File: src/rtl/filter_blur_ctrl.sv
// Frame-aligned bypass control and video timing monitor for the blur filter.
// Tracks frame/line geometry, reports sticky errors and exposes the sync FSM state.
module filter_blur_ctrl #(
    parameter  int LINE_SIZE_MAX   = 1024,
    parameter  int FRAME_LINES_MAX = 1024,
    parameter  int TIMEOUT         = 1 << 24,
    localparam int PIX_W           = $clog2(LINE_SIZE_MAX + 1),
    localparam int LINE_W          = $clog2(FRAME_LINES_MAX + 1)
) (
    input  logic              clk,
    input  logic              rst,
    input  logic              de_i,
    input  logic              hs_i,
    input  logic              vs_i,
    input  logic              cfg_bypass_i,
    input  logic              cfg_wr_i,
    input  logic              err_clr_i,
    output logic              bypass_o,
    output logic              cfg_pend_o,
    output logic              frame_done_o,
    output logic [15:0]       frame_cnt_o,
    output logic [PIX_W-1:0]  pix_cnt_o,
    output logic [LINE_W-1:0] line_cnt_o,
    output logic              err_ovf_o,
    output logic              err_geom_o,
    output logic              err_tmo_o,
    output logic [1:0]        state_o
);

    localparam int TMO_W = $clog2(TIMEOUT + 1);
    localparam logic [PIX_W-1:0]  PIX_MAX  = PIX_W'(LINE_SIZE_MAX);
    localparam logic [LINE_W-1:0] LINE_MAX = LINE_W'(FRAME_LINES_MAX);
    localparam logic [TMO_W-1:0]  TMO_MAX  = TMO_W'(TIMEOUT);

    typedef enum logic [1:0] {
        IDLE   = 2'd0,
        VBLANK = 2'd1,
        FRAME  = 2'd2
    } state_e;

    state_e             state_q;
    logic               vs_dly_q, de_dly_q;
    logic               shadow_q, pend_q, bypass_q, done_q;
    logic               ovf_q, geom_q, tmo_q, ref_vld_q;
    logic [15:0]        fcnt_q;
    logic [PIX_W-1:0]   pix_q, pix_out_q, ref_q;
    logic [LINE_W-1:0]  line_q, line_out_q;
    logic [TMO_W-1:0]   tmo_cnt_q;

    // Line sync carries no information the controller needs; de edges define lines.
    logic unused_hs;
    assign unused_hs = hs_i;

    logic vs_rise, vs_fall, line_end, in_frame, tmo_hit;
    logic set_ovf, set_geom, set_tmo;

    assign vs_rise  = vs_i & ~vs_dly_q;
    assign vs_fall  = ~vs_i & vs_dly_q;
    assign line_end = ~de_i & de_dly_q;
    assign in_frame = (state_q == FRAME);
    assign tmo_hit  = in_frame && (tmo_cnt_q == TMO_MAX);

    // A vs rise closes the frame, so a line end in that same cycle is dropped.
    assign set_ovf  = in_frame & ~vs_rise & ~tmo_hit & de_i & (pix_q == PIX_MAX);
    assign set_geom = in_frame & ~vs_rise & ~tmo_hit & line_end & ref_vld_q & (pix_q != ref_q);
    assign set_tmo  = ~vs_rise & tmo_hit;

    always_ff @(posedge clk or negedge rst) begin
        if (!rst) begin
            state_q    <= IDLE;
            vs_dly_q   <= 1'b0;
            de_dly_q   <= 1'b0;
            shadow_q   <= 1'b0;
            pend_q     <= 1'b0;
            bypass_q   <= 1'b0;
            done_q     <= 1'b0;
            ovf_q      <= 1'b0;
            geom_q     <= 1'b0;
            tmo_q      <= 1'b0;
            ref_vld_q  <= 1'b0;
            fcnt_q     <= '0;
            pix_q      <= '0;
            pix_out_q  <= '0;
            ref_q      <= '0;
            line_q     <= '0;
            line_out_q <= '0;
            tmo_cnt_q  <= '0;
        end else begin
            vs_dly_q <= vs_i;
            de_dly_q <= de_i;
            done_q   <= 1'b0;

            // Set beats clear when both land in the same cycle.
            ovf_q  <= set_ovf  | (ovf_q  & ~err_clr_i);
            geom_q <= set_geom | (geom_q & ~err_clr_i);
            tmo_q  <= set_tmo  | (tmo_q  & ~err_clr_i);

            if (cfg_wr_i) begin
                shadow_q <= cfg_bypass_i;
                pend_q   <= 1'b1;
            end
            // Rise applies the pre-write shadow; a coinciding write stays pending.
            if (vs_rise) begin
                bypass_q <= shadow_q;
                if (!cfg_wr_i) pend_q <= 1'b0;
            end

            case (state_q)
                IDLE: begin
                    tmo_cnt_q <= '0;
                    if (vs_rise) state_q <= VBLANK;
                end
                VBLANK: begin
                    tmo_cnt_q <= '0;
                    if (vs_fall) begin
                        state_q   <= FRAME;
                        pix_q     <= '0;
                        line_q    <= '0;
                        ref_vld_q <= 1'b0;
                    end
                end
                FRAME: begin
                    if (vs_rise) begin
                        state_q    <= VBLANK;
                        done_q     <= 1'b1;
                        fcnt_q     <= fcnt_q + 16'd1;
                        line_out_q <= line_q;
                        tmo_cnt_q  <= '0;
                    end else if (tmo_hit) begin
                        state_q   <= IDLE;
                        pix_q     <= '0;
                        line_q    <= '0;
                        tmo_cnt_q <= '0;
                    end else begin
                        tmo_cnt_q <= tmo_cnt_q + 1'b1;
                        if (line_end) begin
                            pix_out_q <= pix_q;
                            pix_q     <= '0;
                            if (line_q != LINE_MAX) line_q <= line_q + 1'b1;
                            if (!ref_vld_q) begin
                                ref_q     <= pix_q;
                                ref_vld_q <= 1'b1;
                            end
                        end else if (de_i && pix_q != PIX_MAX) begin
                            pix_q <= pix_q + 1'b1;
                        end
                    end
                end
                default: state_q <= IDLE;
            endcase
        end
    end

    assign bypass_o     = bypass_q;
    assign cfg_pend_o   = pend_q;
    assign frame_done_o = done_q;
    assign frame_cnt_o  = fcnt_q;
    assign pix_cnt_o    = pix_out_q;
    assign line_cnt_o   = line_out_q;
    assign err_ovf_o    = ovf_q;
    assign err_geom_o   = geom_q;
    assign err_tmo_o    = tmo_q;
    assign state_o      = state_q;

endmodule

File: config.mk
export PLATFORM = asap7
export DESIGN_NAME = filter_blur_ctrl
export DESIGN_NICKNAME = d
export VERILOG_FILES = /design/src/rtl/filter_blur_ctrl.sv
export SDC_FILE = /design/constraint.sdc
export NUM_CORES = 1
export LEC_CHECK = 0
export ABC_AREA = 1
export BUFFER_PORTS_ARGS = -buffer_cell BUFx2_ASAP7_75t_R
export CAP_MARGIN = 20
export CELL_PAD_IN_SITES_DETAIL_PLACEMENT = 0
export CELL_PAD_IN_SITES_GLOBAL_PLACEMENT = 1
export CORE_ASPECT_RATIO = 1.4
export CORE_MARGIN = 1.2
export CORE_UTILIZATION = 50
export CORNER = BC
export CTS_BUF_LIST = BUFx4_ASAP7_75t_R
export DETAILED_ROUTE_END_ITERATION = 6
export HOLD_SLACK_MARGIN = 15.0
export PLACE_DENSITY_LB_ADDON = 0.1
export SLEW_MARGIN = 30
export SYNTH_ARGS = -nofsm -noshare
export SYNTH_HDL_FRONTEND = slang
export SYNTH_SLANG_ARGS = --single-unit
export TNS_END_PERCENT = 50
File: constraint.sdc
# times in ps, capacitances in fF
create_clock -name clk -period 290 [get_ports clk]
set_input_delay 58 -clock clk [delete_from_list [all_inputs] [get_ports clk]]
set_output_delay 58 -clock clk [all_outputs]
set_load 1 [all_outputs]
## Yosys cells after proc, flatten, opt, wreduce, memory -nomap -nowiden

Cells that the tools add are included.
W data, S select, Z words.

| storage, ports and cells | value |
|---|---|
| register bits | 108 |
| word-level logic and storage cells | 104 |

| cells by class | value |
|---|---|
| add/subtract/negate cells | 4 |
| equal/unequal tests | 16 |
| multiplexer cells | 29 |
| bitwise gates (word level) | 24 |
| reductions and logical operators | 13 |

Operators by type and width:

| kind | number |
|---|---|
| $mux W11 | 9 |
| $mux W25 | 2 |
| $pmux W25 S2 | 1 |
| $pmux W11 S2 | 2 |
| $add A25 B1 Y25 const B | 1 |
| $eq A25 B25 Y1 const B | 1 |
| $add A11 B1 Y11 const B | 2 |
| $ne A11 B11 Y1 const B | 2 |
| $add A16 B1 Y16 const B | 1 |
| $reduce_and A5 Y1 | 3 |
| $and A1 B1 Y1 | 14 |
| $eq A11 B11 Y1 const B | 1 |
| $ne A11 B11 Y1 | 1 |
| $ne A2 B2 Y1 const B | 5 |
| $mux W1 | 9 |
| $mux W2 | 4 |
| $reduce_and A4 Y1 | 2 |
| $not A1 Y1 | 7 |
| $ne A3 B2 Y1 const B | 2 |
| $pmux W2 S3 | 1 |
| $ne A4 B2 Y1 const B | 1 |
| $reduce_bool A2 Y1 | 2 |
| $ne A3 B1 Y1 const B | 1 |
| $or A1 B1 Y1 | 3 |
| 8 further kinds | 9 |

## Longest topological paths before layout

Gate-level depths: netlist of run 1.

| logic depth | value |
|---|---|
| depth in word-level cells | 9 |
| gate-level depth with buffers | 11 |

## Worst setup path after synthesis of run 1

OpenSTA, ideal clock, no wires.

| path | value |
|---|---|
| kind | register -> register |
| start point | reg state_q[1] (netlist: state_o[1]) |
| end point | reg tmo_cnt_q[19] |
| arrival time | 199.1 ps |
| required time | 275.1 ps |
| setup slack | 76.1 ps |
| stages on the path, launching flop included | 8 |
| clock period less this slack | 213.9 ps |
| cell sequence | DFFASRHQNx1 NOR2x1 INVx3 NAND2x1 NOR2x1 NAND3x1 NOR3x1 NOR2x1 |

| between the ends | value |
|---|---|
| cells in the longest elaborated chain, start to end | 5 |

RTL lines:

| element | RTL line | RTL |
|---|---|---|
| start, declared | 41 | `state_e state_q;` |
| start signal, assigned | 70 | `state_q <= IDLE;` |
| start signal, assigned | 111 | `if (vs_rise) state_q <= VBLANK;` |
| start signal, assigned | 116 | `state_q <= FRAME;` |
| $eq A2 B2 Y1 | 60, 108 |  |
| $logic_and A1 B1 Y1 | 61 | `assign tmo_hit = in_frame && (tmo_cnt_q == TMO_MAX);` |
| $mux W25 | 129 | `end else if (tmo_hit) begin` |
| $mux W25 | 123 | `if (vs_rise) begin` |
| $pmux W25 S2 | 108 | `case (state_q)` |
| end signal, assigned | 135 | `tmo_cnt_q <= tmo_cnt_q + 1'b1;` |
| end, declared | 48 | `logic [TMO_W-1:0] tmo_cnt_q;` |

Parallel ways exist; a longest one is shown, timed or not.
A chain may end at the register's enable or synchronous reset.

## Final worst setup path of run 1

| path | value |
|---|---|
| start point | reg tmo_cnt_q[7] |
| end point | reg ref_q[9] |

| between the ends | value |
|---|---|
| cells in the longest elaborated chain, start to end | 4 |

RTL lines:

| element | RTL line | RTL |
|---|---|---|
| $eq A25 B25 Y1 | 61 |  |
| $logic_and A1 B1 Y1 | 61 |  |
| $not A1 Y1 (no line) | -- |  |
| $reduce_and A5 Y1 (no line) | -- |  |
| end signal, assigned | 141 | `ref_q <= pix_q;` |
| end, declared | 46 | `logic [PIX_W-1:0] pix_q, pix_out_q, ref_q;` |

No other way between the ends.

==> key figures, run 1 <==
Outcome
  • Status: finished, final reports clean

Global route
  • GR Overflow Total: 0
  • First-pass GRT wire length: between 2000 and 3000 um
  • Number of global-route vias before repair: just under 6,000
  • Gr usage total: 7.84%
  • Largest net degree at the start of global routing: 57

Clock network
  • Max clock buf depth: 2
  • TritonCTS clock tree: built
  • Worst-Skew Late Latency: between 50 and 60 ps
  • Clock slew at reported path FFs: ~25 ps
  • H-tree depth: 3
  • Clk sinks: approximately 110
  • Num CTS Buffers: 9
  • CTS root buffer: BUFx4
  • Post-CTS sizing: 0

Die
  • Die width: around 14 um
  • # IOs: between 50 and 60
  • Die Area: 268 um^2
  • Die height: between 15 and 20 um
  • Initial core utilization: 51.2%
  • Core area: approximately 190 um^2
  • Num rows: 60

Place
  • Setup WS pre-CTS: around 56 ps
  • Port Buf Inserts: 52
  • Gpl congestion: approximately 0.54
  • Hpwl dp: 1260 um

Timing
  • RSZ-0062 raised after global routing: no
  • Period utilisation layout: 84.2%
  • Final setup violating endpoints: 0
  • Clock Skews: around 4.2 ps
  • Fin. max-slew vios: 0
  • Peak Freq: approximately 4100 MHz
  • Worst slew pin tran: around 100 ps
  • Slew headroom: about 67%
  • Final WS setup: 45.9 ps
  • Fin. Hold Viols: 0
  • Final setup TNS: 0 ps
  • Crit path time final: 244 ps

Finish
  • Share of cells above drive strength 1: a little under a fifth
  • Layout area overhead: 13.3%
  • Net count, final: 875
  • Ant diodes: 0
  • Fin util: approximately three fifths

Logic synthesis
  • Compound-cell area share of the yosys netlist: approximately 14%
  • Post-synthesis cell count: roughly 710
  • Sequential share of the synthesized area: around 42%
  • Mean Syn Cell Area: 0.138 um^2
  • Simple-gate share of the synthesized area: 30.8%
  • Synth area leaders: DFFASRHQNx1 (42%), NAND2x1 (9.0%), NOR2x1 (8.6%)
  • Count leader, synth: INVx1
  • Adder-Cell Fraction of Synth Area: 0%
  • Synth cell types: 31
  • Netlist area before placement: ~100 um^2
  • Largest family of logic cells by synthesized area: simple AND/OR/NAND/NOR gates
  • Top_reg_cell synth: DFFASRHQNx1
  • FF+latch count, synth: about 110
  • Synth warnings: 1
  • Post-synthesis async set-or-reset flop share: between 90% and 100%
  • Post-synth top area cell: DFFASRHQNx1
  • Most frequent cells after synthesis: INVx1 (109), DFFASRHQNx1 (108), NAND2x1 (100), NOR2x1 (96), OAI21x1 (48)
  • Xor/xnor cell area share of the yosys netlist: 5.77%
  • Share of the synthesized area in the top cell type: approximately 42%

Worst setup path
  • CP most frequent cell: NAND2x1
  • CP Max Fanout: 33
  • Largest delay share family, worst path: simple AND/OR/NAND/NOR gates
  • Critical path arrival: about 280 ps
  • Setup crit start: tmo_cnt_q[7]
  • CP Data Required Time: 328 ps
  • Worst R2R Start: tmo_cnt_q[7]
  • CP max-delay cell: DFFASRHQNx1
  • CP max stage delay: between 50 and 60 ps
  • Worst path bufs/invs: 2
  • Critical-path cell list: NAND2x1 > NOR2x1 > AND2x2 > INVx1 > NOR2x1 > AOI21x1 > BUFx6f > NAND2x1 > NAND2x1 > NAND2x1
  • Critical path class: register to register
  • CP Launch Type: register
  • Crit path capture type: register

Routing
  • Antenna Nets Post-Route: 0
  • Final WL: 1670 um
  • Vias: between 6,000 and 7,000
  • Starting DRC count in detailed routing: around 150
  • Wire length per cell: between 1.5 and 2 um
  • Drt via density: slightly above 6
  • # DRC: 0
  • M4 routed WL: between 90 and 100 um
  • M3 wire length: between 800 and 900 um
  • WL M2: around 670 um
  • First drt pass iteration count: 3

Power and ir drop
  • Leak: approximately 0.052 uW
  • Sw Share: about two fifths
  • Power Density: 11,800 nW/um^2
  • Worst VDD drop: approximately 5000 uV
  • Seq pwr share: around 42%
  • Switching power: approximately 530 uW
  • Total power: 1300 uW
  • Combinational Power Share: 34.5%
  • P_int: 770 uW
  • Clock power share: 23.2%

Flow run
  • Total of max-cap violations: 0

Hold path
  • Hold Path Class: input port to asynchronous set/reset pin
[per-stage QoR]
stage | std cells | hold WS (ps) | area [um^2]
3_5_place_dp | 970 | 39.5 | 108
4_1_cts | 991 | 16.4 | 110
5_1_grt | 992 | 16.4 | 110
3_3_place_gp | 970 | 38.5 | 108
6_report | 992 | 18.7 | 110
2_1_floorplan | 814 | 37.2 | 102
[layer usage]
layer	share of wire, %	track usage (%)
M7	0	0
M6	0	0
M2	40	17.9
M3	53	16.9
M4	5.4	1.55
M5	1.8	1.86
[logic make-up (layout without fill, tap and decap cells)]
logic type / count (synthesis) / count (layout)
buffers and inverters: 142 / 200
AO/OA/AOI/OAI: 120 / 120
AND/OR/NAND/NOR: 301 / 301
XOR/XNOR: 35 / 35
flip-flops: 108 / 108
other: 1 / 108
[state kept, by name, summed over array words and instances (netlist names)]
name and cells:
err_geom_o 1, line_cnt_o 11, shadow_q 1, bypass_o 1
de_dly_q 1, pix_cnt_o 11, ref_q 11, frame_cnt_o 16
frame_done_o 1, tmo_cnt_q 25, err_ovf_o 1, state_o 2
ref_vld_q 1, pix_q 11, vs_dly_q 1, line_q 11
cfg_pend_o 1, err_tmo_o 1
[power by group through the flow]
stage	sequential [uW]	clock (uW)	combinational [uW]
3_5_place_dp	564	0	449
2_1_floorplan	545	0	378
4_1_cts	552	310	452
3_3_place_gp	562	0	445
6_report	550	302	449
5_1_grt	556	326	472
[final cells by class]
type	count	area, um^2
tie	108	4.72
inverter	117	5.26
clock inverter	6	0.802
sequential	108	40.9
fill	1057	79.7
clock buffer	10	1.02
timing repair buffer	67	5.13
tap	120	3.50
multi-input combinational	456	48.8
[cells in the final DEF (no fill, tap or decap)]
cell type	netlist	layout
NOR2x1	96	96
AOI22x1	4	4
NOR2x2	3	3
XNOR2x2	9	9
BUFx3	2	7
AO21x1	39	39
OR4x1	7	7
INVx5	0	3
INVx4	0	1
NAND2x2	1	1
NAND2x1	100	100
INVx2	6	7
BUFx2	17	58
BUFx4	0	10
AOI211x1	4	4
CKINVDCx6p67	0	1
AND3x1	19	19
OR2x2	4	4
INVx1	109	109
NOR3x1	18	18
OAI21x1	48	48
AOI21x1	11	11
OAI22x1	2	2
BUFx6f	4	2
AND2x2	17	17
AND4x1	8	8
DFFASRHQNx1	108	108
INVx3	2	2
OR3x1	3	3
OA21x2	11	11
NAND3x1	25	25
TIEHIx1	1	108
XOR2x2	26	26
AO31x2	1	1
[repair_timing]
action,CTS,global route
endpoints found under the setup margin,0,0
setup buffers,0,0
hold buffers,5,1
endpoints found under the hold margin,19,1
[final timing paths]
path,end,slack [ps],cells past startpoint
min reg2reg,frame_cnt_o[12],40,1
max,ref_q[9],46,10
max reg2reg,ref_q[9],46,10
min in group clk,vs_dly_q,19,2
min,line_cnt_o[7],19,2
max in group asynchronous,tmo_cnt_q[13],198,3
No activity file was read; power rests on OpenSTA's default activity.
==> run 2, diff against run 1 <==
--- a/config.mk
+++ b/config.mk
@@ -12,7 +12,7 @@
 export CELL_PAD_IN_SITES_GLOBAL_PLACEMENT = 1
 export CORE_ASPECT_RATIO = 1.4
 export CORE_MARGIN = 1.2
-export CORE_UTILIZATION = 50
+export CORE_UTILIZATION = 46
 export CORNER = BC
 export CTS_BUF_LIST = BUFx4_ASAP7_75t_R
 export DETAILED_ROUTE_END_ITERATION = 6
==> constraint.sdc (replaced) <==
# times in ps, capacitances in fF
create_clock -name clk -period 200 [get_ports clk]
set_input_delay 40 -clock clk [delete_from_list [all_inputs] [get_ports clk]]
set_output_delay 40 -clock clk [all_outputs]
set_load 1 [all_outputs]
==> run 2 against run 1 <==
The run now ends with setup timing unresolved. Utilization shrank 0.14 points. Via count grew 7.1%. Critical path depth shrank 1. Sequential power grew 42%. Power grew 50%. Final area grew 9.1%. First-iteration DRC count shrank 4.0%. Highest routed layer unchanged. Clock skew shrank 0.37 ps. Critical path type unchanged. Critical endpoint is now line_q[3]. Sequential share of layout area shrank 3.1 points.
==> key figures, run 2 (synthesis gave the netlist of run 1 again) <==
Global route
  • GR Overflow Total: 0
  • First-pass GRT wire length: just over 3000 um
  • Number of global-route vias before repair: roughly 6,500
  • Gr usage total: 8.08%
  • Largest net degree at the start of global routing: 36

Finish
  • Fill cell count: around 1,200
  • Post-Layout Cell Count: between 1,000 and 1,500
  • Net count, final: 975
  • Share of cells above drive strength 1: around 28%
  • Largest register FFs: 25
  • Layout area overhead: 23.6%
  • Commonest cells after routing, fill and taps aside: DFFASRHQNx1 (108), TIEHIx1 (108), INVx1 (107), NAND2x1 (97), NOR2x1 (93)
  • Seq. cell area: 40.9 um^2
  • Fin area: 120 um^2
  • Largest Register: tmo_cnt_q
  • Ant diodes: 0
  • Area occupied by multi-input gates: 49.3 um^2

Worst setup path
  • CP Max Fanout: 6
  • Crit path capture type: register
  • CP Data Required Time: about 240 ps
  • R2R depth: 9
  • Critical path class: register to register
  • CP Launch Type: register
  • R2R Path End: line_q[3]
  • Worst R2R Setup Slack: -2 ps
  • Critical path arrival: approximately 240 ps
  • Worst R2R Start: tmo_cnt_q[2]

Clock network
  • TritonCTS clock tree: built
  • Worst-Skew Late Latency: about 52 ps
  • CTS root buffer: BUFx4
  • Max clock buf depth: 2
  • Clk sinks: roughly 110
  • Num CTS Buffers: 9
  • Clock slew at reported path FFs: about 24 ps
  • H-tree depth: 3

Timing
  • Worst slew pin tran: 62.6 ps
  • WHS: approximately 14 ps
  • Fin. max-slew vios: 0
  • Slew headroom: about four fifths
  • Final WS setup: -1.69 ps
  • Peak Freq: 4960 MHz
  • Crit path time final: 202 ps
  • Fin. Hold Viols: 0
  • RSZ-0062 raised after global routing: yes
  • Clock Skews: 3.78 ps
  • Final setup violating endpoints: 14
  • Period utilisation layout: 101%

Routing
  • Starting DRC count in detailed routing: ~150
  • Wire length per cell: about 1.7 um
  • Vias: 6,533
  • Final WL: between 1500 and 2000 um
  • # DRC: 0
  • Antenna Nets Post-Route: 0
  • First drt pass iteration count: 4
  • Drt via density: 5.96

Die
  • Die height: 19.6 um
  • Num rows: 63
  • Die width: between 10 and 15 um
  • Core area: roughly 210 um^2
  • Initial core utilization: a little under half
  • Die Area: approximately 290 um^2
  • # IOs: 54

Outcome
  • Failing checks: setup timing
  • Status: finished, violations left

Power and ir drop
  • Total power: between 1500 and 2000 uW
  • Leak: 0.0672 uW
  • Worst VDD drop: 5800 uV
  • Power Density: roughly 16,000 nW/um^2

Place
  • Placed cells: between 1,000 and 1,500
  • Setup WS pre-CTS: approximately 1.2 ps
  • Hpwl dp: ~1400 um
  • Port Buf Inserts: between 50 and 60
  • Dpl cell area: around 120 um^2
  • Gpl congestion: between 0.5 and 0.6

Hold path
  • Hold Path Class: input port to asynchronous set/reset pin

Flow run
  • Total of max-cap violations: 0
[run 2: cell types whose count changed in the layout (fill, tap and decap cells not counted), moves of 3 or more]
cell,before,now
BUFx3,7,85
NOR2x1,96,93
NOR2x2,3,6
BUFx2,58,66
NAND2x1,100,97
BUFx12f,0,3
BUFx6f,2,12
NAND2x2,1,4
INVx2,7,10
INVx5,3,0
[run 2: stage by stage]
step / setup TNS, ps / utilization [%]
after floorplan: -280 / -
after global placement: 0 / 55.7
after detailed placement: 0 / 55.7
after CTS: -1.00 / 57.0
after global routing: -163 / 57.9
final: -11.6 / 57.9
[run 2: worst max-delay path by stage]
stage	start	endpoint	slack, ps	cells after the start
6_report	tmo_cnt_q[2]	line_q[3]	-2	9
5_1_grt	state_o[1]	pix_q[0]	-8	10
4_1_cts	tmo_cnt_q[2]	ref_q[8]	-0.7	8
3_5_place_dp	tmo_cnt_q[1]	tmo_cnt_q[16]	1	8
3_3_place_gp	tmo_cnt_q[1]	tmo_cnt_q[13]	4	7
2_1_floorplan	state_o[0]	pix_q[1]	-12	9
[run 2: final cells by class]
cell class                      count  share of cell area, %
Clock buffer                        9                  0.764
Clock inverter                      6                  0.340
Inverter                          117                   4.43
Multi-Input combinational cell    456                   41.0
Sequential cell                   108                   34.1
Tap cell                          126                   3.06
Tie cell                          108                   3.93
Timing Repair Buffer              167                   12.4
[run 2: worst max-delay path: stages, from the launching register on]
cell and delay [ps]:
DFFASRHQNx1 47, BUFx3 17, NAND2x1 7, NOR2x1 13, AND3x1 25, AOI21x1 18, NOR2x1 13, OAI21x1 15
BUFx6f 19, OAI21x1 11
[run 2: routing by layer]
| metal | up-vias | share of wire (%) | wire length (um) | global-route usage [%] |
|---|---|---|---|---|
| M2 | 3679 | 36 | 657 | 16.6 |
| M1 | 2617 | - | - | - |
| M3 | 206 | 57 | 1040 | 18.5 |
| M7 | - | 0 | 0 | 0 |
| M4 | 31 | 5.0 | 91 | 1.69 |
| M5 | 0 | 1.9 | 35 | 2.06 |
| M6 | 0 | 0 | 0 | 0 |
[run 2: timing repair]
item                                    CTS  global route
resized for setup                         4            12
endpoints found under the setup margin   14            52
cloned                                    0             2
setup buffers                             3            11
hold endpoints to repair                 21             0
pin swaps                                 0            16
hold buffers                             14             0
[run 2: where the power goes]
group / leakage [uW] / internal, uW / switching [uW]
logic: 0.0549 / 372 / 414
registers: 0.0114 / 691 / 88.0
clock network: 0.000946 / 122 / 272
total: 0.0672 / 1180 / 774
